--- config.mk ---
export PLATFORM = asap7
export DESIGN_NAME = axi_burst_write_master
export DESIGN_NICKNAME = d
export VERILOG_FILES = /design/src/rtl/axi_burst_write_master.sv
export SDC_FILE = /design/constraint.sdc
export NUM_CORES = 1
export LEC_CHECK = 0
export BUFFER_PORTS_ARGS = -buffer_cell BUFx2_ASAP7_75t_R
export CAP_MARGIN = 15
export CORE_AREA = 1 1 40.2 40.4
export CORNER = WC
export CTS_BUF_LIST = BUFx2_ASAP7_75t_R BUFx4_ASAP7_75t_R BUFx8_ASAP7_75t_R
export DETAILED_ROUTE_END_ITERATION = 7
export DIE_AREA = 0 0 41.2 41.4
export GPL_TIMING_DRIVEN = 0
export PLACE_DENSITY = 0.39
export SYNTH_ARGS = -nofsm -noshare
export SYNTH_HDL_FRONTEND = slang
export SYNTH_SLANG_ARGS = --single-unit
--- constraint.sdc ---
# times in ps, capacitances in fF
create_clock -name clk -period 1280 [get_ports clk]
set_input_delay 256 -clock clk [delete_from_list [all_inputs] [get_ports clk]]
set_output_delay 256 -clock clk [all_outputs]
set_load 0.5 [all_outputs]
--- src/rtl/axi_burst_write_master.sv ---
// axi_burst_write_master
// Takes one write command (base address + beat count), splits it into AXI4
// INCR bursts of at most MAX_BURST beats that never cross a 4 KB boundary,
// streams the beats from a show-ahead packet buffer, keeps up to
// MAX_OUTSTANDING bursts in flight and folds every B response into a single
// wr_done / wr_err result.
module axi_burst_write_master #(
   parameter int AXI_ADDR_W      = 40,
   parameter int AXI_DATA_W      = 512,
   parameter int AXI_ID_W        = 4,
   parameter int AXI_ID          = 1,
   parameter int LEN_W           = 16,
   parameter int MAX_BURST       = 16,
   parameter int MAX_OUTSTANDING = 4
) (
   input  logic                    clk,
   input  logic                    rst,
   // command side
   input  logic                    cmd_vld,
   output logic                    cmd_rdy,
   input  logic [AXI_ADDR_W-1:0]   cmd_addr,
   input  logic [LEN_W-1:0]        cmd_len,
   output logic                    wr_done,
   output logic                    wr_err,
   // packet buffer read side
   input  logic                    pb_empty,
   input  logic [AXI_DATA_W-1:0]   data_flit,
   output logic                    pb_rd_en,
   // AXI write address channel
   output logic [AXI_ID_W-1:0]     axi_awid,
   output logic [AXI_ADDR_W-1:0]   axi_awaddr,
   output logic [7:0]              axi_awlen,
   output logic [2:0]              axi_awsize,
   output logic [1:0]              axi_awburst,
   output logic [3:0]              axi_awcache,
   output logic                    axi_awvld,
   input  logic                    axi_awrdy,
   // AXI write data channel
   output logic [AXI_DATA_W-1:0]   axi_wdata,
   output logic [AXI_DATA_W/8-1:0] axi_wstrb,
   output logic                    axi_wlast,
   output logic                    axi_wvld,
   input  logic                    axi_wrdy,
   // AXI write response channel
   input  logic [1:0]              axi_bresp,
   input  logic                    axi_bvld,
   output logic                    axi_brdy
);

   localparam int BYTES = AXI_DATA_W / 8;
   localparam int SIZE  = $clog2(BYTES);
   localparam int RW    = LEN_W + 1;                      // remaining-beats width
   localparam int CW    = (RW > 13) ? RW : 13;            // burst-size arithmetic width
   localparam int OW    = $clog2(MAX_OUTSTANDING + 1);    // outstanding / fifo count width
   localparam int PW    = (MAX_OUTSTANDING > 1) ? $clog2(MAX_OUTSTANDING) : 1;

   typedef enum logic [1:0] {IDLE, ISSUE, DRAIN} state_t;

   state_t                state, state_nxt;
   logic [AXI_ADDR_W-1:0] addr_q;
   logic [RW-1:0]         remaining_q;
   logic [OW-1:0]         outstanding_q;
   logic                  err_q;

   logic [CW-1:0]         to_boundary;
   logic [CW-1:0]         beats;
   logic [8:0]            burst_beats;
   logic                  cmd_hs, aw_hs, w_hs, b_hs;
   logic                  issue_ok, drain_done;

   // W-length FIFO: one entry (awlen) per issued burst
   logic [7:0]            fifo_mem [MAX_OUTSTANDING];
   logic [PW-1:0]         wr_ptr, rd_ptr;
   logic [OW-1:0]         fifo_cnt;
   logic                  fifo_nonempty;
   logic                  fifo_push, fifo_pop;
   logic [7:0]            beat_cnt;

   logic                  unused_bits;

   function automatic logic [PW-1:0] ptr_inc(input logic [PW-1:0] p);
      return (p == PW'(MAX_OUTSTANDING - 1)) ? '0 : p + 1'b1;
   endfunction

   assign cmd_hs      = cmd_vld & cmd_rdy;
   assign aw_hs       = axi_awvld & axi_awrdy;
   assign w_hs        = axi_wvld & axi_wrdy;
   assign b_hs        = axi_bvld & axi_brdy;
   assign burst_beats = {1'b0, axi_awlen} + 9'd1;

   assign fifo_nonempty = (fifo_cnt != '0);
   assign fifo_push     = aw_hs;
   assign fifo_pop      = w_hs & axi_wlast;

   // constant AW attributes and combinational W / B channel controls
   assign axi_awid    = AXI_ID_W'(AXI_ID);
   assign axi_awsize  = 3'(SIZE);
   assign axi_awburst = 2'b01;
   assign axi_awcache = 4'b0010;
   assign axi_wdata   = data_flit;
   assign axi_wstrb   = '1;
   assign axi_wvld    = ~pb_empty & fifo_nonempty;
   assign axi_wlast   = fifo_nonempty & (beat_cnt == fifo_mem[rd_ptr]);
   assign pb_rd_en    = w_hs;
   assign axi_brdy    = (outstanding_q != '0);

   // low address bits are forced to zero and bresp[0] carries no meaning here
   assign unused_bits = ^{cmd_addr[SIZE-1:0], axi_bresp[0]};

   // Next burst size: min(remaining, MAX_BURST, beats left before the 4 KB line)
   always_comb begin
      to_boundary = CW'((13'h1000 - {1'b0, addr_q[11:0]}) >> SIZE);
      beats       = CW'(remaining_q);
      if (beats > CW'(MAX_BURST)) beats = CW'(MAX_BURST);
      if (beats > to_boundary)    beats = to_boundary;
   end

   // FSM state register
   always_ff @(posedge clk) begin
      if (rst) state <= IDLE;
      else     state <= state_nxt;
   end

   // FSM next-state and issue/drain decisions
   always_comb begin
      // NOTE: every variable gets a default first so no path can infer a latch.
      state_nxt  = state;
      issue_ok   = 1'b0;
      drain_done = 1'b0;
      unique case (state)
         IDLE: begin
            if (cmd_hs) state_nxt = ISSUE;
         end
         ISSUE: begin
            issue_ok = ~axi_awvld & (outstanding_q < OW'(MAX_OUTSTANDING));
            if (aw_hs && (remaining_q == RW'(burst_beats))) state_nxt = DRAIN;
         end
         DRAIN: begin
            drain_done = (outstanding_q == '0) & ~fifo_nonempty;
            if (drain_done) state_nxt = IDLE;
         end
         default: state_nxt = IDLE;
      endcase
   end

   // Command, AW registers, outstanding count, sticky error and done pulse
   always_ff @(posedge clk) begin
      // NOTE: sequential state uses non-blocking assignments so every reader sees pre-edge values.
      if (rst) begin
         cmd_rdy       <= 1'b0;
         wr_done       <= 1'b0;
         wr_err        <= 1'b0;
         addr_q        <= '0;
         remaining_q   <= '0;
         outstanding_q <= '0;
         err_q         <= 1'b0;
         axi_awvld     <= 1'b0;
         axi_awaddr    <= '0;
         axi_awlen     <= '0;
      end else begin
         cmd_rdy <= (state_nxt == IDLE);
         wr_done <= drain_done;
         wr_err  <= drain_done & err_q;

         if (cmd_hs) begin
            addr_q      <= {cmd_addr[AXI_ADDR_W-1:SIZE], {SIZE{1'b0}}};
            remaining_q <= {1'b0, cmd_len} + RW'(1);
            err_q       <= 1'b0;
         end

         // address/len only load while awvld is low, so they hold during a stall
         if (issue_ok) begin
            axi_awvld  <= 1'b1;
            axi_awaddr <= addr_q;
            axi_awlen  <= 8'(beats - CW'(1));
         end

         if (aw_hs) begin
            axi_awvld   <= 1'b0;
            addr_q      <= addr_q + (AXI_ADDR_W'(burst_beats) << SIZE);
            remaining_q <= remaining_q - RW'(burst_beats);
         end

         // simultaneous AW and B handshakes cancel out
         outstanding_q <= outstanding_q + OW'(aw_hs) - OW'(b_hs);

         if (b_hs && axi_bresp[1]) err_q <= 1'b1;
      end
   end

   // W-length FIFO storage
   always_ff @(posedge clk) begin
      // NOTE: storage is not reset; the pointers and count alone say which entries are valid.
      if (fifo_push) fifo_mem[wr_ptr] <= axi_awlen;
   end

   // W-length FIFO pointers and beat counter against the head entry
   always_ff @(posedge clk) begin
      if (rst) begin
         wr_ptr   <= '0;
         rd_ptr   <= '0;
         fifo_cnt <= '0;
         beat_cnt <= '0;
      end else begin
         if (fifo_push) wr_ptr <= ptr_inc(wr_ptr);
         if (fifo_pop)  rd_ptr <= ptr_inc(rd_ptr);
         fifo_cnt <= fifo_cnt + OW'(fifo_push) - OW'(fifo_pop);
         if (w_hs) beat_cnt <= axi_wlast ? 8'd0 : beat_cnt + 8'd1;
      end
   end

endmodule

--- asap7_excerpts/config.mk ---
# From asap7/config.mk (excerpt)
# The design's config.mk overrides what is set with ?=.
export DONT_USE_CELLS          = *x1p*_ASAP7* *xp*_ASAP7*
export DONT_USE_CELLS          += SDF* ICG*
export PLACE_DENSITY ?= 0.60
export MIN_ROUTING_LAYER       ?= M2
export MIN_CLK_ROUTING_LAYER   ?= M4
export MAX_ROUTING_LAYER       ?= M7
--- asap7_excerpts/tech.lef ---
# From asap7/lef/asap7_tech_1x_201209.lef (excerpt)
LAYER M1
  TYPE ROUTING ;
  DIRECTION VERTICAL ;
  PITCH 0.036 ;
  WIDTH 0.018 ;
END M1
LAYER M2
  TYPE ROUTING ;
  DIRECTION HORIZONTAL ;
  WIDTH 0.018 ;
  PITCH 0.045 0.036 ;
END M2
LAYER M3
  TYPE ROUTING ;
  DIRECTION VERTICAL ;
  PITCH 0.036 ;
  WIDTH 0.018 ;
END M3
LAYER M4
  TYPE ROUTING ;
  DIRECTION HORIZONTAL ;
  PITCH 0.048 ;
  WIDTH 0.024 ;
END M4
LAYER M5
  TYPE ROUTING ;
  DIRECTION VERTICAL ;
  PITCH 0.048 ;
  WIDTH 0.024 ;
END M5
LAYER M6
  TYPE ROUTING ;
  DIRECTION HORIZONTAL ;
  PITCH 0.064 ;
  WIDTH 0.032 ;
END M6
LAYER M7
  TYPE ROUTING ;
  DIRECTION VERTICAL ;
  PITCH 0.064 ;
  WIDTH 0.032 ;
  TYPE ROUTING ;
  DIRECTION VERTICAL ;
END M7
# From asap7/lef/asap7sc7p5t_28_R_1x_220121a.lef (excerpt)
SITE asap7sc7p5t
  CLASS CORE ;
  SIZE 0.054 BY 0.270 ;
END asap7sc7p5t
--- asap7_excerpts/setRC.tcl ---
# From asap7/setRC.tcl (excerpt)
# Resistance in kohm and capacitance in fF, per um of wire. Final timing uses extracted values instead.
set_layer_rc -layer M2 -resistance 4.62311E-02 -capacitance 1.84542E-01
set_layer_rc -layer M3 -resistance 3.63251E-02 -capacitance 1.53955E-01
set_layer_rc -layer M4 -resistance 2.03083E-02 -capacitance 1.89434E-01
set_layer_rc -layer M5 -resistance 1.93005E-02 -capacitance 1.71593E-01
set_layer_rc -layer M6 -resistance 1.18619E-02 -capacitance 1.76146E-01
set_layer_rc -layer M7 -resistance 1.25311E-02 -capacitance 1.47030E-01
set_wire_rc -signal -resistance 3.23151E-02 -capacitance 1.73323E-01
set_wire_rc -clock -resistance 5.13971E-02 -capacitance 1.44549E-01
--- asap7_excerpts/cells.lib ---
/* Parts of the Liberty data used for synthesis and timing (excerpt, values as in the source). It
   holds, for a selection of cell families, the type with the most total area after synthesis (run
   1). It also covers part of the worst setup path after synthesis (run 1). Delay tables are given
   for some arcs of that path, cut to the rows and columns near its slews and loads. Of an arc's
   conditions, only those that set its delay on the path are kept. Units and nominal conditions, the
   same in each file, are given once. Other cells, attributes and tables are omitted. */
/* asap7/lib/NLDM/asap7sc7p5t_AO_RVT_SS_nldm_211120.lib.gz */
library (asap7sc7p5t_AO_RVT_SS_nldm_211120) {
  delay_model : table_lookup;
  capacitive_load_unit (1,ff);
  leakage_power_unit : "1pW";
  time_unit : "1ps";
  voltage_unit : "1V";
  nom_temperature : 100;
  nom_voltage : 0.63;
  operating_conditions (PVT_0P63V_100C) {
    process : 1;
    temperature : 100;
    voltage : 0.63;
  }
  lu_table_template (delay_template_7x7_x1) {
    variable_1 : input_net_transition;
    variable_2 : total_output_net_capacitance;
  }
  cell (AOI221x1_ASAP7_75t_R) {
    area : 0.20412;
    pin (Y) {
      direction : output;
      function : "(!A1 * !B1 * !C) + (!A1 * !B2 * !C) + (!A2 * !B1 * !C) + (!A2 * !B2 * !C)";
      max_capacitance : 46.08;
      timing () {
        related_pin : "A1";
        timing_sense : negative_unate;
        timing_type : combinational;
        when : "(A2 * !B1 * !B2 * !C)";
        cell_fall (delay_template_7x7_x1) {
          index_1 ("20, 40");
          index_2 ("1.44, 2.88, 5.76");
          values ( \
            "33.0684, 45.9315, 71.5043", \
            "39.9478, 52.8923, 78.1659" \
          );
        }
      }
    }
    pin (A1) {
      direction : input;
      capacitance : 0.820883;
    }
    pin (A2) {
      direction : input;
      capacitance : 0.775728;
    }
    pin (B1) {
      direction : input;
      capacitance : 0.822134;
    }
    pin (B2) {
      direction : input;
      capacitance : 0.782233;
    }
    pin (C) {
      direction : input;
      capacitance : 0.816621;
    }
  }
}
/* asap7/lib/NLDM/asap7sc7p5t_INVBUF_RVT_SS_nldm_220122.lib.gz */
library (asap7sc7p5t_INVBUF_RVT_SS_nldm_211120) {
  lu_table_template (delay_template_7x7_x1) {
    variable_1 : input_net_transition;
    variable_2 : total_output_net_capacitance;
  }
  cell (BUFx2_ASAP7_75t_R) {
    area : 0.0729;
    leakage_power () {
      value : 1885.9;
    }
    pin (Y) {
      direction : output;
      function : "A";
      max_capacitance : 92.16;
    }
    pin (A) {
      direction : input;
      capacitance : 0.5065;
    }
  }
  cell (BUFx3_ASAP7_75t_R) {
    area : 0.08748;
    pin (Y) {
      direction : output;
      function : "A";
      max_capacitance : 92.16;
      timing () {
        related_pin : "A";
        timing_sense : positive_unate;
        timing_type : combinational;
        cell_fall (delay_template_7x7_x1) {
          index_1 ("20, 40, 80");
          index_2 ("1.44, 2.88");
          values ( \
            "30.0864, 33.4763", \
            "37.0392, 40.4033", \
            "47.6339, 51.3206" \
          );
        }
      }
    }
    pin (A) {
      direction : input;
      capacitance : 0.587707;
    }
  }
}
/* asap7/lib/NLDM/asap7sc7p5t_OA_RVT_SS_nldm_211120.lib.gz */
library (asap7sc7p5t_OA_RVT_SS_nldm_211120) {
  lu_table_template (delay_template_7x7_x1) {
    variable_1 : input_net_transition;
    variable_2 : total_output_net_capacitance;
  }
  cell (OA211x2_ASAP7_75t_R) {
    area : 0.11664;
    leakage_power () {
      value : 2244.72;
    }
    pin (Y) {
      direction : output;
      function : "(A1 * B * C) + (A2 * B * C)";
      max_capacitance : 92.16;
      timing () {
        related_pin : "A2";
        timing_sense : positive_unate;
        timing_type : combinational;
        cell_rise (delay_template_7x7_x1) {
          index_1 ("80, 160, 320");
          index_2 ("1.44, 2.88");
          values ( \
            "58.3375, 64.9339", \
            "72.3161, 79.0523", \
            "91.0032, 98.3797" \
          );
        }
      }
    }
    pin (A1) {
      direction : input;
      capacitance : 0.452518;
    }
    pin (A2) {
      direction : input;
      capacitance : 0.481403;
    }
    pin (B) {
      direction : input;
      capacitance : 0.364942;
    }
    pin (C) {
      direction : input;
      capacitance : 0.375156;
    }
  }
}
/* asap7/lib/NLDM/asap7sc7p5t_SEQ_RVT_SS_nldm_220123.lib */
library (asap7sc7p5t_SEQ_RVT_SS_nldm_220123) {
  lu_table_template (delay_template_7x7) {
    variable_1 : input_net_transition;
    variable_2 : total_output_net_capacitance;
  }
  cell (DFFHQNx1_ASAP7_75t_R) {
    area : 0.2916;
    leakage_power () {
      value : 3148.24;
    }
    pin (QN) {
      direction : output;
      function : "IQN";
      max_capacitance : 46.08;
      timing () {
        related_pin : "CLK";
        timing_sense : non_unate;
        timing_type : rising_edge;
        cell_rise (delay_template_7x7) {
          index_1 ("5, 10, 20");
          index_2 ("1.44, 2.88, 5.76");
          values ( \
            "76.5347, 89.0468, 110.158", \
            "78.3365, 90.8545, 111.962", \
            "82.0118, 94.5251, 115.641" \
          );
        }
      }
    }
    pin (CLK) {
      direction : input;
      capacitance : 0.446638;
    }
    pin (D) {
      direction : input;
      capacitance : 0.524726;
    }
    ff (IQN,IQNN) {
      clocked_on : "CLK";
      next_state : "!D";
    }
  }
}
/* asap7/lib/NLDM/asap7sc7p5t_SIMPLE_RVT_SS_nldm_211120.lib.gz */
library (asap7sc7p5t_SIMPLE_RVT_SS_nldm_211120) {
  lu_table_template (delay_template_7x7_x1) {
    variable_1 : input_net_transition;
    variable_2 : total_output_net_capacitance;
  }
  cell (FAx1_ASAP7_75t_R) {
    area : 0.20412;
    pin (CON) {
      direction : output;
      function : "(!A * !B) + (!A * !CI) + (!B * !CI)";
      max_capacitance : 46.08;
      timing () {
        related_pin : "B";
        timing_sense : negative_unate;
        timing_type : combinational;
        when : "(!A * CI)";
        cell_rise (delay_template_7x7_x1) {
          index_1 ("10, 20, 40, 80");
          index_2 ("2.88, 5.76");
          values ( \
            "60.6915, 97.3902", \
            "63.7825, 100.404", \
            "69.5097, 106.348", \
            "82.0602, 118.709" \
          );
        }
      }
    }
    pin (SN) {
      direction : output;
      function : "(A * B * !CI) + (A * !B * CI) + (!A * B * CI) + (!A * !B * !CI)";
      max_capacitance : 46.08;
    }
    pin (A) {
      direction : input;
      capacitance : 1.68142;
    }
    pin (B) {
      direction : input;
      capacitance : 1.83977;
    }
    pin (CI) {
      direction : input;
      capacitance : 1.3961;
    }
  }
  cell (NAND2x1_ASAP7_75t_R) {
    area : 0.08748;
    leakage_power () {
      value : 1019.9;
    }
    pin (Y) {
      direction : output;
      function : "(!A) + (!B)";
      max_capacitance : 46.08;
    }
    pin (A) {
      direction : input;
      capacitance : 0.924899;
    }
    pin (B) {
      direction : input;
      capacitance : 0.924444;
    }
  }
  cell (OR3x1_ASAP7_75t_R) {
    area : 0.08748;
    pin (Y) {
      direction : output;
      function : "(A) + (B) + (C)";
      max_capacitance : 46.08;
      timing () {
        related_pin : "C";
        timing_sense : positive_unate;
        timing_type : combinational;
        cell_fall (delay_template_7x7_x1) {
          index_1 ("40, 80, 160");
          index_2 ("0.72, 1.44, 2.88");
          values ( \
            "49.9615, 55.4759, 64.4735", \
            "55.8616, 61.5917, 70.8082", \
            "63.9555, 70.0792, 79.7669" \
          );
        }
      }
    }
    pin (A) {
      direction : input;
      capacitance : 0.549179;
    }
    pin (B) {
      direction : input;
      capacitance : 0.510903;
    }
    pin (C) {
      direction : input;
      capacitance : 0.511424;
    }
  }
  cell (XNOR2x2_ASAP7_75t_R) {
    area : 0.16038;
    leakage_power () {
      value : 3279.96;
    }
    pin (Y) {
      direction : output;
      function : "(A * B) + (!A * !B)";
      max_capacitance : 92.16;
    }
    pin (A) {
      direction : input;
      capacitance : 0.902191;
    }
    pin (B) {
      direction : input;
      capacitance : 0.858791;
    }
  }
}
[After elaboration in Yosys (flattened, before gate mapping)]
Memory sizes are Yosys's and may differ from the RTL's. A register that Yosys moved wholly into a read port is not among the register bits.
Index checks and enable logic that the tools add are counted.
Operators by class
  bitwise gates (word level): 13
  equal/unequal tests: 6
  reduce and logical (&&, ||, !) cells: 10
  $add $sub $neg: 13
  order comparisons: 3
  muxes and demuxes: 21
Operators by type and width (number)
  40-bit two-way mux: 2
  17-bit two-way mux: 3
  40-bit by 15-bit adder with 40-bit output: 1
  16-bit by 1-bit adder with 17-bit output (second input constant): 1
  17-bit by 9-bit equality test with 1-bit output: 1
  17-bit by 11-bit greater-than comparator with 1-bit output: 1
  17-bit by 5-bit greater-than comparator with 1-bit output (second input constant): 1
  17-bit by 9-bit subtractor with 17-bit output: 1
  8-bit two-way mux: 2
  2-bit two-way mux: 7
  13-bit by 12-bit subtractor with 14-bit output (first input constant): 1
  1-bit AND: 10
  8-bit by 1-bit adder with 9-bit output (second input constant): 1
  8-bit by 1-bit adder with 8-bit output (second input constant): 1
  8-bit equality test: 1
  8-bit by 1-bit subtractor with 8-bit output (second input constant): 1
  3-bit by 1-bit adder with 3-bit output: 2
  2-bit equality test (second input constant): 3
  1-bit two-way mux: 6
  2-bit case mux with 3 select lines: 1
  3-bit nonzero test: 2
  3-bit by 1-bit subtractor with 3-bit output: 2
  2-bit by 1-bit adder with 2-bit output (second input constant): 2
  2-bit logical NOT: 2
  other kinds (7): 11
Storage, ports and cells
  word-level logic and storage cells: 82
  output and inout port bits: 645
  memories kept: 1
  RAM bits: 32
  bits in registers: 130
Memories
  fifo_mem: words 4, bits a word 8, rd ports 1, clocked after Yosys merged registers in 1, write ports 1, RTL line 72  | logic [7:0] fifo_mem [MAX_OUTSTANDING];

[Logic depth before layout (Yosys ltp)]
Gate-level depths: netlist (run 1).
  depth after elaboration: 6
  mapped depth: 13

[Worst setup path before layout (run 1)]
Ideal clock, no wire load.
  path type: reg2reg
  start point: register axi_awlen[0]
  end point: register addr_q[31]
  data arrival time: 726.0 ps
  slack: 545.8 ps
  stages on the path, launching flop included: 12
  path through: DFFHQNx1 > BUFx2 > XNOR2x2 > FAx1 > OA211x2 > OR3x1 > AOI221x1 > OA33x2 > OR4x1 > OR3x1 > OA211x2 > BUFx3
On the way
  word-level cells in the longest chain between the ends: 3
Ends and longest elaborated chain
  start, declared: RTL line 32  | output logic [7:0] axi_awlen,
  start signal, assigned: RTL line 175  | axi_awlen <= 8'(beats - CW'(1));
  8-bit by 1-bit adder with 9-bit output: RTL line 89  | assign burst_beats = {1'b0, axi_awlen} + 9'd1;
  40-bit by 15-bit adder with 40-bit output: RTL line 180  | addr_q <= addr_q + (AXI_ADDR_W'(burst_beats) << SIZE);
  40-bit two-way mux: RTL line 178  | if (aw_hs) begin
  end signal, assigned: RTL line 166  | addr_q <= {cmd_addr[AXI_ADDR_W-1:SIZE], {SIZE{1'b0}}};
  end signal, assigned: RTL line 180
  end, declared: RTL line 60  | logic [AXI_ADDR_W-1:0] addr_q;
Every way passes these cells.
A chain may end at the register's enable or synchronous reset.

[Worst setup path after layout (run 1)]
Same ends and word-level chain as after synthesis.

[The excerpt's cells in the synthesized netlist (run 1)]
Instances and area
  BUFx2: number 716, area 52.196 um2
  DFFHQNx1: number 137, area 39.949 um2
  NAND2x1: number 105, area 9.185 um2
  OA211x2: number 72, area 8.398 um2
  XNOR2x2: number 41, area 6.576 um2
  OR3x1: number 44, area 3.849 um2
  FAx1: number 6, area 1.225 um2
  AOI221x1: number 3, area 0.612 um2
  BUFx3: number 3, area 0.262 um2
  types not in the excerpt (32): number 534, area 50.359 um2
  total: number 1661, area 172.613 um2

[Slew, load and delay along the worst setup path after synthesis (run 1)]
Ideal clock, no wire load.
Start of the path
  path type: reg2reg
  clock arrival at the launching flip-flop: 0.0 ps
Arcs
  DFFHQNx1: pins CLK->QN, transitions rise->rise, input slew 0.0 ps, fanout 3, load 1.61 fF, cell delay 76.2 ps, output arrival 76.2 ps
  BUFx2: pins A->Y, transitions rise->rise, input slew 41.4 ps, fanout 10, load 7.12 fF, cell delay 56.4 ps, output arrival 132.6 ps
  XNOR2x2: pins A->Y, transitions rise->fall, input slew 56.0 ps, fanout 3, load 3.19 fF, cell delay 72.2 ps, output arrival 204.8 ps
  FAx1: pins B->CON, transitions fall->rise, input slew 27.8 ps, fanout 4, load 3.35 fF, cell delay 72.0 ps, output arrival 276.9 ps
  OA211x2: pins A2->Y, transitions rise->rise, input slew 129.3 ps, fanout 1, load 0.50 fF, cell delay 62.6 ps, output arrival 339.5 ps
  OR3x1: pins C->Y, transitions rise->rise, input slew 19.7 ps, fanout 2, load 1.34 fF, cell delay 30.0 ps, output arrival 369.4 ps
  AOI221x1: pins A1->Y, transitions rise->fall, input slew 24.5 ps, fanout 5, load 2.85 fF, cell delay 47.3 ps, output arrival 416.7 ps
  OA33x2: pins A1->Y, transitions fall->fall, input slew 72.4 ps, fanout 7, load 4.04 fF, cell delay 86.6 ps, output arrival 503.3 ps
  OR4x1: pins B->Y, transitions fall->fall, input slew 40.7 ps, fanout 6, load 3.65 fF, cell delay 81.3 ps, output arrival 584.6 ps
  OR3x1: pins C->Y, transitions fall->fall, input slew 51.7 ps, fanout 2, load 1.19 fF, cell delay 55.3 ps, output arrival 639.9 ps
  OA211x2: pins C->Y, transitions fall->fall, input slew 24.2 ps, fanout 1, load 0.59 fF, cell delay 58.1 ps, output arrival 698.0 ps
  BUFx3: pins A->Y, transitions fall->fall, input slew 20.1 ps, fanout 1, load 0.52 fF, cell delay 28.0 ps, output arrival 726.0 ps
End of the path
  data arrival time: 726.0 ps
  required time: 1271.8 ps
  slack: 545.8 ps

==> flow_results.org, run 1 <==
** Route
- Number of design-rule violations left by the first detailed-router iteration :: 312
- Vias per std cell :: 6.185
- The first detailed-routing pass ran for 4 iterations.
- Via count :: 17,030
- Summed over all layers, the routed wires come to 8.209 mm.
- The count of nets left with antenna violations once routing finished came out at 0.
- Dividing the detail-routed wire length by the instance count gives 2.982 um.
- DRC :: 0

** Pwr
- Leakage power :: 3002 nW
- Peak ir drop on the vdd network :: 674.1 uV
- Power density over cell area :: 1571 nW/um^2

** Floorplan
- The die covers 1706 um^2.
- Measured along the x axis, the die boundary spans 41.20 um.
- Once the floorplan was initialized, standard cells occupied 11.26% of the core.
- Die height :: 41.40 um
- Pin placement for this block handled 1,222 I/O pins.
- Core footprint :: 1533 um^2
- Placement row count :: 145

** Clock tree
- In this run the number of H-tree levels came out at 4.
- The clock net in this run drives a total of 137 sinks.
- Maximum number of buffers from clock root to sink :: 2
- Resized Gates After CTS :: 0
- CTS Hold Buffers Added :: 0
- Clock latency on the worst-skew pair, taken at its later pin, is 99 ps.
- Clock slew at the register clock pins of the worst setup and hold paths :: 23 ps
- TritonCTS built the clock tree.
- In this run the clock root is driven by a BUFx8_ASAP7_75t_R.
- Number of buffers added by the clock tree synthesis step :: 17
- Total setup buffers inserted after CTS :: 0

** Global route
- Vias in the first global route :: 15,690
- Entering global routing, the biggest net connects 17 pins.
- First-pass GRT wire length :: 10.80 mm
- GR Util All Layers :: 5.441%
- For this run the aggregate overflow at the end of global routing stands at 0.

** Setup path
- In this run the worst path has a maximum fanout of 10.
- At the worst endpoint, the required time is 1375 ps.
- Kind of capture point of the worst setup path :: register
- The setup check on the worst reg-to-reg path leaves a slack of 463 ps.
- WS Path Type :: register to register
- WP data arrival :: 912 ps
- CP startpoint kind :: register

** Finish
- The finished layout holds 2,753 standard cells, fillers aside.
- Antenna Cells :: 0
- P&R area growth vs syn :: 36.79%
- Number of nets in the layout :: 2,961
- Share of post-route cells with drive strength above 1 :: 69.12%

** Place
- At the placement stage, the worst setup path has a slack of 456.9 ps.
- Routability-driven placement finished with a final weighted congestion of 0.6373.
- In this run the tool buffered the top-level ports with 617 buffer cells.
- Once detailed placement completed, the half-perimeter wirelength came to 7.129 mm.
- Once placement completed, the tool counted placed cells totaling 2,722.

** Synthesis
- Cell Area, Synth :: 172.6 um^2
- In the synthesized netlist, the cells that appear most often are BUFx2_ASAP7_75t_R (716), DFFHQNx1_ASAP7_75t_R (137), INVx1_ASAP7_75t_R (105), NAND2x1_ASAP7_75t_R (105), OA21x2_ASAP7_75t_R (76).
- Most instantiated library cell after synthesis :: BUFx2_ASAP7_75t_R
- Of all flip-flops after synthesis, the portion carrying an async set or reset was 0%.
- Cell count after synthesis :: 1,661
- After synthesis, the cell types taking the most area are BUFx2_ASAP7_75t_R (30%), DFFHQNx1_ASAP7_75t_R (23%), NAND2x1_ASAP7_75t_R (5.3%).
- Summing the sequential cell areas from Yosys gives 23.14% of the chip area.
- Fraction of synthesized cell area taken by the top area cell type :: 30.24%
- Avg Inst Size Synth :: 0.1039 um^2
- The synthesized netlist contains 41 unique library cells.
- The most used flip-flop cell after synthesis is DFFHQNx1_ASAP7_75t_R.
- Summed over all instances, the cell type with the most area after synthesis is BUFx2_ASAP7_75t_R.
- For this run, the number of Yosys warnings is 1.
- Number of synthesized register bits :: 137

** Timing
- For the final routed database, the setup TNS stands at 0 ps.
- Final Max Tran Viols :: 0
- Peak Freq :: 1.224 GHz
- On the final layout, the worst clock skew is 6.821 ps.
- For the pin with the worst max-slew slack, the measured transition is 200.0 ps.
- Final critical-path share of the clock period :: 63.85%
- RSZ-0062 raised after global routing :: no
- The clock period could shrink to 817.2 ps.
- The final count of hold timing violations was 0.
- WHS :: 97.49 ps
- Final WS setup :: 462.8 ps
- Headroom to the max-slew limit came out at 37.50%.
- Final setup viols :: 0

** Job
- Across the run, the number of max-cap violations was 0.

** Min path
- The tightest min-delay check is of the register to register type.

** Outcome
- Status :: finished, final reports clean
==> where the power goes <==
part / internal (W) / total, W / switching [W]
registers: 0.000117 / 0.000126 / 0.00000859
clock network: 0.0000466 / 0.0000866 / 0.0000399
logic: 0.0000900 / 0.000158 / 0.0000652
total: 0.000254 / 0.000371 / 0.000114
==> state kept, by name, indices dropped and copies added (netlist names), 3 cells and up, named ones only <==
signal	cells
addr_q	34
axi_awaddr	34
axi_awlen	5
beat_cnt	8
fifo_cnt	3
fifo_mem	20
outstanding_q	3
remaining_q	17
==> layout make-up <==
| class | instances | area (um^2) |
|---|---|---|
| fill | 6302 | 1297 |
| multi-input combinational | 697 | 75.38 |
| buffer | 720 | 52.60 |
| timing repair buffer | 617 | 44.98 |
| sequential | 137 | 39.95 |
| tap | 363 | 10.59 |
| inverter | 105 | 4.593 |
| clock buffer | 24 | 3.893 |
| tie | 83 | 3.630 |
| clock inverter | 7 | 0.5103 |
==> logic make-up (layout without fill, tap and decap cells) <==
family,Yosys count,after routing,share of synthesized area (%)
other,2,83,0.05068
adder cells (fa/ha/maj),11,11,1.090
flip-flops,137,137,23.14
XOR/XNOR,54,54,5.026
buffers and inverters,825,1473,33.14
AO/OA/AOI/OAI,290,290,19.56
AND/OR/NAND/NOR,342,342,17.99
==> layout by cell type (no fill, tap or decap), types with 3 or more instances in the layout <==
master	count
AO211x2_ASAP7_75t_R	6
OA21x2_ASAP7_75t_R	76
DFFHQNx1_ASAP7_75t_R	137
OA211x2_ASAP7_75t_R	72
OR2x2_ASAP7_75t_R	16
BUFx3_ASAP7_75t_R	3
OR4x1_ASAP7_75t_R	14
AND5x1_ASAP7_75t_R	6
MAJx2_ASAP7_75t_R	5
AO22x1_ASAP7_75t_R	5
XNOR2x2_ASAP7_75t_R	41
BUFx2_ASAP7_75t_R	1336
INVx1_ASAP7_75t_R	105
AOI21x1_ASAP7_75t_R	28
OAI21x1_ASAP7_75t_R	16
OR5x1_ASAP7_75t_R	6
XOR2x2_ASAP7_75t_R	12
AND3x1_ASAP7_75t_R	50
OR3x1_ASAP7_75t_R	44
NOR2x1_ASAP7_75t_R	30
NAND3x1_ASAP7_75t_R	3
NAND2x1_ASAP7_75t_R	105
FAx1_ASAP7_75t_R	6
AOI211x1_ASAP7_75t_R	6
AO32x1_ASAP7_75t_R	16
AND4x1_ASAP7_75t_R	21
TIEHIx1_ASAP7_75t_R	69
OAI22x1_ASAP7_75t_R	3
OA31x2_ASAP7_75t_R	3
BUFx8_ASAP7_75t_R	21
TIELOx1_ASAP7_75t_R	14
AND2x2_ASAP7_75t_R	46
AO221x1_ASAP7_75t_R	8
INVx3_ASAP7_75t_R	3
AOI221x1_ASAP7_75t_R	3
AO21x1_ASAP7_75t_R	42
==> path summary, 6_finish.rpt <==
check / cells after the start / start / to
hold reg to reg: 2 / fifo_mem[1][0]$_DFFE_PP_ / fifo_mem[1][0]$_DFFE_PP_
hold / removal: 2 / fifo_mem[1][0]$_DFFE_PP_ / fifo_mem[1][0]$_DFFE_PP_
setup reg to reg: 11 / axi_awlen[0]$_SDFFE_PP0P_ / addr_q[31]$_SDFFE_PP0P_
setup / recovery: 11 / axi_awlen[0]$_SDFFE_PP0P_ / addr_q[31]$_SDFFE_PP0P_
==> layer usage <==
metal | part of all wire, % | wire, um | vias up | GRT usage [%]
M1 | - | - | 6165 | -
M2 | 39 | 3164 | 8407 | 11.71
M3 | 37 | 3058 | 1722 | 8.655
M4 | 15 | 1229 | 719 | 4.067
M5 | 9.1 | 749 | 12 | 2.779
M6 | 0.073 | 6 | 2 | 0
M7 | 0 | 0 | - | 0
==> metrics by stage <==
step                      util [%]  area (um^2)   power, W
final                        15.41        236.1  0.0003709
after global routing         15.41        236.1  0.0003865
after CTS                    15.41        236.1  0.0003745
after detailed placement     15.12        231.7  0.0002889
after global placement       15.12        231.7  0.0002896
after floorplan                  -        176.2  0.0002385
==> worst max-delay path: stages (launching register included) <==
cell                  delay (ps)
DFFHQNx1_ASAP7_75t_R          88
BUFx2_ASAP7_75t_R             63
XNOR2x2_ASAP7_75t_R           77
FAx1_ASAP7_75t_R              84
OA211x2_ASAP7_75t_R           68
OR3x1_ASAP7_75t_R             32
AOI221x1_ASAP7_75t_R          58
OA33x2_ASAP7_75t_R            99
OR4x1_ASAP7_75t_R             91
OR3x1_ASAP7_75t_R             60
OA211x2_ASAP7_75t_R           60
BUFx3_ASAP7_75t_R             28
Note: power is estimated with default switching activity, not from simulation.
==> run 2: changes to the inputs <==
- CORE_AREA: 1 1 40.2 40.4 -> 1 1 40.5 40.7
- DIE_AREA: 0 0 41.2 41.4 -> 0 0 41.5 41.7
- clock period: 1280 -> 770 ps (I/O delays scaled with it)
==> flow_results.org, run 2 (same netlist as run 1, synthesis figures left out) <==
** Finish
- Core Util, Final :: 15.22% (was 15.41%)
- Antenna Cells :: 0 (unchanged)
- Commonest cells after routing, fill and taps aside :: BUFx2_ASAP7_75t_R (1,343), DFFHQNx1_ASAP7_75t_R (136), INVx1_ASAP7_75t_R (105), NAND2x1_ASAP7_75t_R (105), OA21x2_ASAP7_75t_R (76) (was BUFx2_ASAP7_75t_R (1,336), DFFHQNx1_ASAP7_75t_R (137), INVx1_ASAP7_75t_R (105), NAND2x1_ASAP7_75t_R (105), OA21x2_ASAP7_75t_R (76))
- P&R area growth vs syn :: 37.17% (was 36.79%)
- The fraction of final layout cells sized beyond drive strength 1 came to 69.29% (was 69.12%).
- Most common cell after layout, fill and taps aside :: BUFx2_ASAP7_75t_R (unchanged)
- Registers with the highest flip-flop counts :: addr_q: 34 flops, axi_awaddr: 34 flops, fifo_mem: 20 flops (unchanged)
- The number of nets in the final layout is 2,970 (was 2,961).

** Pwr
- The cell internal power dissipation came to 0.0004140 W (was 0.0002541 W).
- The power share of the clock group came to 22.9% (was 23.4%).
- The power density of the placed cells was 2583 nW/um^2 (was 1571 nW/um^2).
- The sequential power share is 34.3% (was 34.1%).
- The total chip power is 0.0006115 W (was 0.0003709 W).
- Power spent charging and discharging nets :: 0.0001945 W (was 0.0001137 W)
- Peak ir drop on the vdd network :: 998.9 uV (was 674.1 uV)
- The leakage power is 3015 nW (was 3002 nW).
- Fraction of power spent switching nets :: 31.81% (was 30.67%)
- Relative contribution of combinational cells to total power :: 42.8% (was 42.6%)

** Place
- The count of buffers inserted at the top-level ports was 617 (unchanged).
- Post-detailed-placement half-perimeter wirelength :: 7.191 mm (was 7.129 mm)
- The last weighted congestion value of the routability-driven placer is 0.5843 (was 0.6373).
- Worst setup slack before clock tree synthesis :: -46.45 ps (was 456.9 ps)

** Min path
- Hold/Removal Path Class :: primary input to register (was register to register)
- Cells on Worst Hold Path :: 3 (was 2)
- The destination of the worst hold path is addr_q[32]$_SDFFE_PP0P_ (was fifo_mem[1][0]$_DFFE_PP_).
- Worst Min Path Start :: cmd_addr[32] (was fifo_mem[1][0]$_DFFE_PP_)

** Setup path
- Destination of the worst register-to-register timing path :: addr_q[31]$_SDFFE_PP0P_ (unchanged)
- The data required time at the worst endpoint was 868 ps (was 1375 ps).
- The register-to-register setup slack was 27 ps (was 463 ps).
- The maximum net fanout on the critical path was 10 (unchanged).
- WP data arrival :: 841 ps (was 912 ps)
- The type of the worst setup path was register to register (unchanged).
- Source of the worst register-to-register timing path :: axi_awlen[0]$_SDFFE_PP0P_ (unchanged)
- Kind of capture point of the worst setup path :: register (unchanged)
- CP startpoint kind :: register (unchanged)
- The worst reg2reg path depth is 11 (unchanged).

** Global route
- First-pass GRT wire length :: 10.93 mm (was 10.80 mm)
- Maximum number of pins on one net before global-route repair :: 17 (unchanged)
- The remaining global-route overflow was 0 (unchanged).
- Vias in the first global route :: 15,900 (was 15,690)
- The overall routing resource usage is 5.437% (was 5.441%).

** Clock tree
- The number of H-tree levels was 4 (unchanged).
- The clock-pin slew on the worst setup and hold paths is 28 ps (was 23 ps).
- The number of clock sinks seen by CTS was 137 (unchanged).
- The maximum buffer depth of the clock tree is 2 (unchanged).
- Clock tree from TritonCTS :: done (unchanged)
- Number of buffers added by the clock tree synthesis step :: 17 (unchanged)
- The quantity of hold-fixing buffers added after cts is 0 (unchanged).
- The root buffer selected by CTS is BUFx8_ASAP7_75t_R (unchanged).
- The latest clock arrival within the worst-skew pair came to 102 ps (was 99 ps).

** Floorplan
- The number of placement rows was 146 (was 145).
- Die height :: 41.70 um (was 41.40 um)
- The number of I/O pins came to 1,222 (unchanged).
- The full die area came to 1731 um^2 (was 1706 um^2).
- Core footprint :: 1556 um^2 (was 1533 um^2)
- Starting Density :: 11.09% (was 11.26%)
- Die outline width :: 41.50 um (was 41.20 um)

** Timing
- Max_slew headroom :: 36.79% (was 37.50%)
- Final setup viols :: 0 (unchanged)
- The number of max-slew violations in the final report came to 0 (unchanged).
- Time the final worst path needs with I/O delays and setup :: 742.9 ps (was 817.2 ps)
- The slew of the pin with the lowest slew margin was 202.3 ps (was 200.0 ps).
- Final critical-path share of the clock period :: 96.49% (was 63.85%)
- The final count of hold timing violations is 0 (unchanged).
- Post-route clock skew :: 8.347 ps (was 6.821 ps)
- The worst-case setup margin in the final layout came to 27.05 ps (was 462.8 ps).
- The timing-limited maximum frequency came to 1.346 GHz (was 1.224 GHz).

** Route
- The sum of routed wire length over all layers came to 8.273 mm (was 8.209 mm).
- DRC :: 0 (unchanged)
- The number of detailed-route iterations in the first pass was 4 (unchanged).
- Detail Route Antenna Nets :: 0 (unchanged)
- Number of design-rule violations left by the first detailed-router iteration :: 328 (was 312)
- The detailed-route via count was 17,020 (was 17,030).
- The mean number of vias per cell came to 6.153 (was 6.185).
- The average wire per cell in the routed design came to 2.991 um (was 2.982 um).

** Outcome
- Status :: finished, final reports clean (unchanged)

** Job
- The max-capacitance violation count is 0 (unchanged).
==> run 2: cell types whose count changed in the layout (fill, tap and decap cells not counted) <==
cell / previous run / this run
INVx5_ASAP7_75t_R: 0 / 2
BUFx2_ASAP7_75t_R: 1336 / 1343
DFFHQNx1_ASAP7_75t_R: 137 / 136
BUFx8_ASAP7_75t_R: 21 / 18
INVx2_ASAP7_75t_R: 2 / 4
BUFx6f_ASAP7_75t_R: 1 / 2
INVx4_ASAP7_75t_R: 2 / 3
DFFHQNx2_ASAP7_75t_R: 0 / 1
==> run 2: critical path, stage by stage (launching register included) <==
cell and delay (ps):
DFFHQNx1_ASAP7_75t_R 86, BUFx6f_ASAP7_75t_R 40, XNOR2x2_ASAP7_75t_R 67, FAx1_ASAP7_75t_R 66
OA211x2_ASAP7_75t_R 63, OR3x1_ASAP7_75t_R 32, AOI221x1_ASAP7_75t_R 52, OA33x2_ASAP7_75t_R 100
OR4x1_ASAP7_75t_R 85, OR3x1_ASAP7_75t_R 58, OA211x2_ASAP7_75t_R 60, BUFx3_ASAP7_75t_R 28
==> run 2: cell type report <==
type	count	area, um^2
Buffer	720	52.68
Multi-Input combinational cell	697	75.38
Sequential cell	137	39.96
Fill cell	6390	1319
Tap cell	366	10.67
Clock inverter	12	0.9185
Clock buffer	20	3.295
Tie cell	83	3.630
Timing Repair Buffer	626	45.64
Inverter	105	4.593
==> run 2: worst max-delay path by stage <==
stage	slack (ps)	depth (start not counted)	from	end
after detailed placement	-46	11	axi_awlen[0]$_SDFFE_PP0P_	addr_q[31]$_SDFFE_PP0P_
after global routing	-0.2	11	axi_awlen[0]$_SDFFE_PP0P_	addr_q[31]$_SDFFE_PP0P_
final	27	11	axi_awlen[0]$_SDFFE_PP0P_	addr_q[31]$_SDFFE_PP0P_
after floorplan	36	11	axi_awlen[0]$_SDFFE_PP0P_	addr_q[31]$_SDFFE_PP0P_
after CTS	0.5	11	axi_awlen[0]$_SDFFE_PP0P_	addr_q[31]$_SDFFE_PP0P_
after global placement	-53	11	axi_awlen[0]$_SDFFE_PP0P_	addr_q[31]$_SDFFE_PP0P_
==> run 2: layer usage <==
layer  wire [um]  vias up  GRT usage, %
M5           792       10         3.029
M6            10        0             0
M4          1491      721         4.685
M7             0        -             0
M1             -     6184             -
M2          2936     8344         11.07
M3          3043     1760         8.551
==> run 2: repair_timing <==
item	in CTS	in global routing
pin swaps	2	5
setup buffers	1	8
endpoints found under the setup margin	14	5
gates resized for setup	1	3
==> run 2: power by group through the flow <==
stage	sequential [W]	combinational, W	clock (W)
after floorplan	0.000213	0.000182	0
after global placement	0.000216	0.000263	0
after detailed placement	0.000216	0.000263	0
after CTS	0.000210	0.000264	0.000143
after global routing	0.000211	0.000277	0.000150
final	0.000210	0.000262	0.000140
==> run 2: per-stage QoR <==
stage                     area (um^2)  hold WS (ps)  setup TNS (ps)  cells
after global routing            236.8         82.76         -0.2341   2766
after floorplan                 176.2         91.37               0   1742
final                           236.8         89.40               0   2766
after CTS                       236.1         82.81               0   2758
after global placement          231.8         96.34          -327.0   2725
after detailed placement        231.8         96.66          -236.8   2725
==> run 3: changes to the inputs <==
- PLACE_DENSITY: 0.39 -> 0.34
==> flow_results.org, run 3 (same netlist as run 1, synthesis figures left out) <==
** Outcome
- Status: finished, final reports clean (unchanged).

** Setup path
- Stage delay of the slowest cell on the critical path :: 91 ps (was 100 ps)
- Critical Path Slowest Stage Cell :: DFFHQNx1_ASAP7_75t_R (was OA33x2_ASAP7_75t_R)
- The total number of cells along the worst setup path came to 13 (was 11).
- Cell class contributing the biggest share of worst-path delay :: compound AO/OA/AOI/OAI gates (unchanged)
- The type of the worst setup path is register to register (unchanged).
- The data arrival at the endpoint of the critical path is 839 ps (was 841 ps).
- Critical Path Fanout Max :: 10 (unchanged)
- Sequence of cells on the critical path: BUFx3 -> XNOR2x2 -> INVx1 -> FAx1 -> INVx1 -> OR4x1 -> AO32x1 -> AO21x1 -> OA211x2 -> OA31x2 -> AO21x1 -> OA211x2 -> BUFx2 (was BUFx6f -> XNOR2x2 -> FAx1 -> OA211x2 -> OR3x1 -> AOI221x1 -> OA33x2 -> OR4x1 -> OR3x1 -> OA211x2 -> BUFx3).
- The category of the worst setup path capture point is a register (unchanged).
- The number of buffer and inverter stages on the critical path came to 4 (was 2).
- Number of cells traversed by the worst register-to-register path :: 13 (was 11)
- CP startpoint kind :: register (unchanged)
- Required time of the critical path :: 864 ps (was 868 ps)

** Route
- The final routed DRC violation total came to 0 (unchanged).
- Via count :: 16,820 (was 17,020)
- The sum of routed wire length over all layers is 8.257 mm (was 8.273 mm).
- Vias per std cell :: 6.096 (was 6.153)
- The average wire per cell in the routed design is 2.993 um (was 2.991 um).
- Number of design-rule violations left by the first detailed-router iteration :: 291 (was 328)
- Detail Route Antenna Nets :: 0 (unchanged)
- Detailed Routing Iterations Pass 1 :: 4 (unchanged)

** Floorplan
- Placement row count :: 146 (unchanged)
- Die outline width :: 41.50 um (unchanged)
- Starting Density :: 11.09% (unchanged)
- The height of the chip came to 41.70 um (unchanged).
- The full die area was 1731 um^2 (unchanged).
- Total I/O pin count :: 1,222 (unchanged)
- Core footprint :: 1556 um^2 (unchanged)

** Finish
- The diode insertion count for antenna repair came to 0 (unchanged).
- The footprint of the flip-flops and latches was 39.95 um^2 (was 39.96 um^2).
- The most common library cell in the layout ignoring fill and taps is BUFx2_ASAP7_75t_R (unchanged).
- Commonest cells after routing, fill and taps aside: BUFx2_ASAP7_75t_R (1,334), DFFHQNx1_ASAP7_75t_R (137), INVx1_ASAP7_75t_R (105), NAND2x1_ASAP7_75t_R (105), OA21x2_ASAP7_75t_R (76) (was BUFx2_ASAP7_75t_R (1,343), DFFHQNx1_ASAP7_75t_R (136), INVx1_ASAP7_75t_R (105), NAND2x1_ASAP7_75t_R (105), OA21x2_ASAP7_75t_R (76)).
- The count of fill cells added during filler insertion was 6,450 (was 6,390).
- The area added between synthesis and finish was 37.14% (was 37.17%).
- The fraction of final layout cells sized beyond drive strength 1 is 69.16% (was 69.29%).
- Registers with the highest flip-flop counts: addr_q: 34 flops, axi_awaddr: 34 flops, fifo_mem: 20 flops (unchanged).
- The number of nets in the final layout is 2,964 (was 2,970).
- The multi-input combinational cell area came to 75.38 um^2 (unchanged).
- Design area :: 236.7 um^2 (was 236.8 um^2)

** Global route
- First-pass GRT wire length :: 11.00 mm (was 10.93 mm)
- Vias in the first global route :: 15,800 (was 15,900)
- Global-route congestion overflow total :: 0 (unchanged)
- Maximum number of pins on one net before global-route repair :: 17 (unchanged)
- The overall routing resource usage is 5.449% (was 5.437%).

** Clock tree
- Depth of the CTS H-tree :: 4 (unchanged)
- Latest clock arrival within the worst-skew pair :: 99 ps (was 102 ps)
- The number of clock sinks seen by CTS was 137 (unchanged).
- The clock tree from TritonCTS is done (unchanged).
- Clock slew at the register clock pins of the worst setup and hold paths :: 26 ps (was 28 ps)
- CTS Root Buffer Type :: BUFx8_ASAP7_75t_R (unchanged)
- Number of buffers added by the clock tree synthesis step :: 17 (unchanged)
- The maximum buffer depth of the clock tree is 2 (unchanged).

** Timing
- The setup clock skew after layout came to 7.262 ps (was 8.347 ps).
- Worst Tran Pin Value :: 204.8 ps (was 202.3 ps)
- Final critical-path share of the clock period :: 96.76% (was 96.49%)
- The timing-limited maximum frequency was 1.342 GHz (was 1.346 GHz).
- Max_slew headroom :: 35.99% (was 36.79%)
- Final Max Tran Viols :: 0 (unchanged)
- The final count of hold timing violations is 0 (unchanged).
- Time the final worst path needs with I/O delays and setup :: 745.0 ps (was 742.9 ps)
- RSZ-0062 raised after global routing :: no
- Final setup TNS :: 0 ps (unchanged)
- The worst-case setup margin in the final layout is 24.97 ps (was 27.05 ps).
- The final setup violation count came to 0 (unchanged).

** Job
- Count of maximum capacitance violations :: 0 (unchanged)

** Place
- The worst slack at placement came to -57.39 ps (was -46.45 ps).
- The last weighted congestion value of the routability-driven placer is 0.5994 (was 0.5843).
- The post-placement cell area was 231.8 um^2 (unchanged).
- The count of buffers inserted at the top-level ports was 617 (unchanged).
- The detailed-placement wirelength estimate is 7.147 mm (was 7.191 mm).

** Pwr
- Power density over cell area :: 2625 nW/um^2 (was 2583 nW/um^2)
- Peak ir drop on the vdd network :: 740.2 uV (was 998.9 uV)
- The leakage power is 3015 nW (about the same).

** Min path
- Cells on Worst Hold Path :: 3 (unchanged)
- The path class of the lowest-slack min-delay path was primary input to register (unchanged).
## run 3: layer usage
| layer | track usage (%) | wire (um) | vias up |
|---|---|---|---|
| M7 | 0 | 0 | - |
| M1 | - | - | 6171 |
| M2 | 11.25 | 3033 | 8264 |
| M4 | 4.236 | 1346 | 735 |
| M6 | 0 | 3 | 0 |
| M3 | 8.484 | 3000 | 1645 |
| M5 | 3.450 | 873 | 4 |
## run 3: report_power, final
| part | switching (W) | internal (W) |
|---|---|---|
| sequential | 0.0000144 | 0.000195 |
| combinational | 0.000108 | 0.000150 |
| clock | 0.0000666 | 0.0000843 |
## run 3: cell type report
| type | instances | share of cell area (%) |
|---|---|---|
| well taps | 366 | 4.509 |
| inverters | 105 | 1.940 |
| plain buffers | 720 | 22.23 |
| repair buffers | 620 | 19.10 |
| multi-input cells | 697 | 31.84 |
| flip-flops and latches | 137 | 16.88 |
| tie cells | 83 | 1.534 |
| clock inverters | 7 | 0.1971 |
| clock buffers | 24 | 1.774 |
## run 3: path summary, 6_finish.rpt
| kind | end | slack [ps] | startpoint |
|---|---|---|---|
| hold / removal | addr_q[32]$_SDFFE_PP0P_ | 92 | cmd_addr[32] |
| hold reg to reg | fifo_mem[1][6]$_DFFE_PP_ | 97 | fifo_mem[1][6]$_DFFE_PP_ |
| setup / recovery | remaining_q[10]$_SDFFE_PP0P_ | 25 | axi_awlen[0]$_SDFFE_PP0P_ |
| setup reg to reg | remaining_q[10]$_SDFFE_PP0P_ | 25 | axi_awlen[0]$_SDFFE_PP0P_ |
## run 3: per-stage QoR
| stage | hold WS [ps] | util [%] | instances | power, W |
|---|---|---|---|---|
| 6_report | 92.48 | 15.21 | 2759 | 0.0006215 |
| 5_1_grt | 85.04 | 15.21 | 2759 | 0.0006497 |
| 4_1_cts | 85.92 | 15.21 | 2759 | 0.0006296 |
| 3_5_place_dp | 97.66 | 14.90 | 2725 | 0.0004787 |
| 3_3_place_gp | 97.76 | 14.90 | 2725 | 0.0004802 |
| 2_1_floorplan | 91.37 | - | 1742 | 0.0003949 |
## run 3: worst register-to-register path, stage by stage (launching register included)
cell and delay (ps):
DFFHQNx1_ASAP7_75t_R 91, BUFx3_ASAP7_75t_R 54, XNOR2x2_ASAP7_75t_R 61, INVx1_ASAP7_75t_R 24, FAx1_ASAP7_75t_R 66, INVx1_ASAP7_75t_R 34, OR4x1_ASAP7_75t_R 60, AO32x1_ASAP7_75t_R 56
AO21x1_ASAP7_75t_R 52, OA211x2_ASAP7_75t_R 66, OA31x2_ASAP7_75t_R 55, AO21x1_ASAP7_75t_R 41, OA211x2_ASAP7_75t_R 52, BUFx2_ASAP7_75t_R 30
## run 3: what timing repair did
item | in CTS | in global routing
resized for setup | 1 | 0
hold buffers | 0 | 0
setup buffers | 3 | 0
endpoints found under the setup margin | 20 | 0
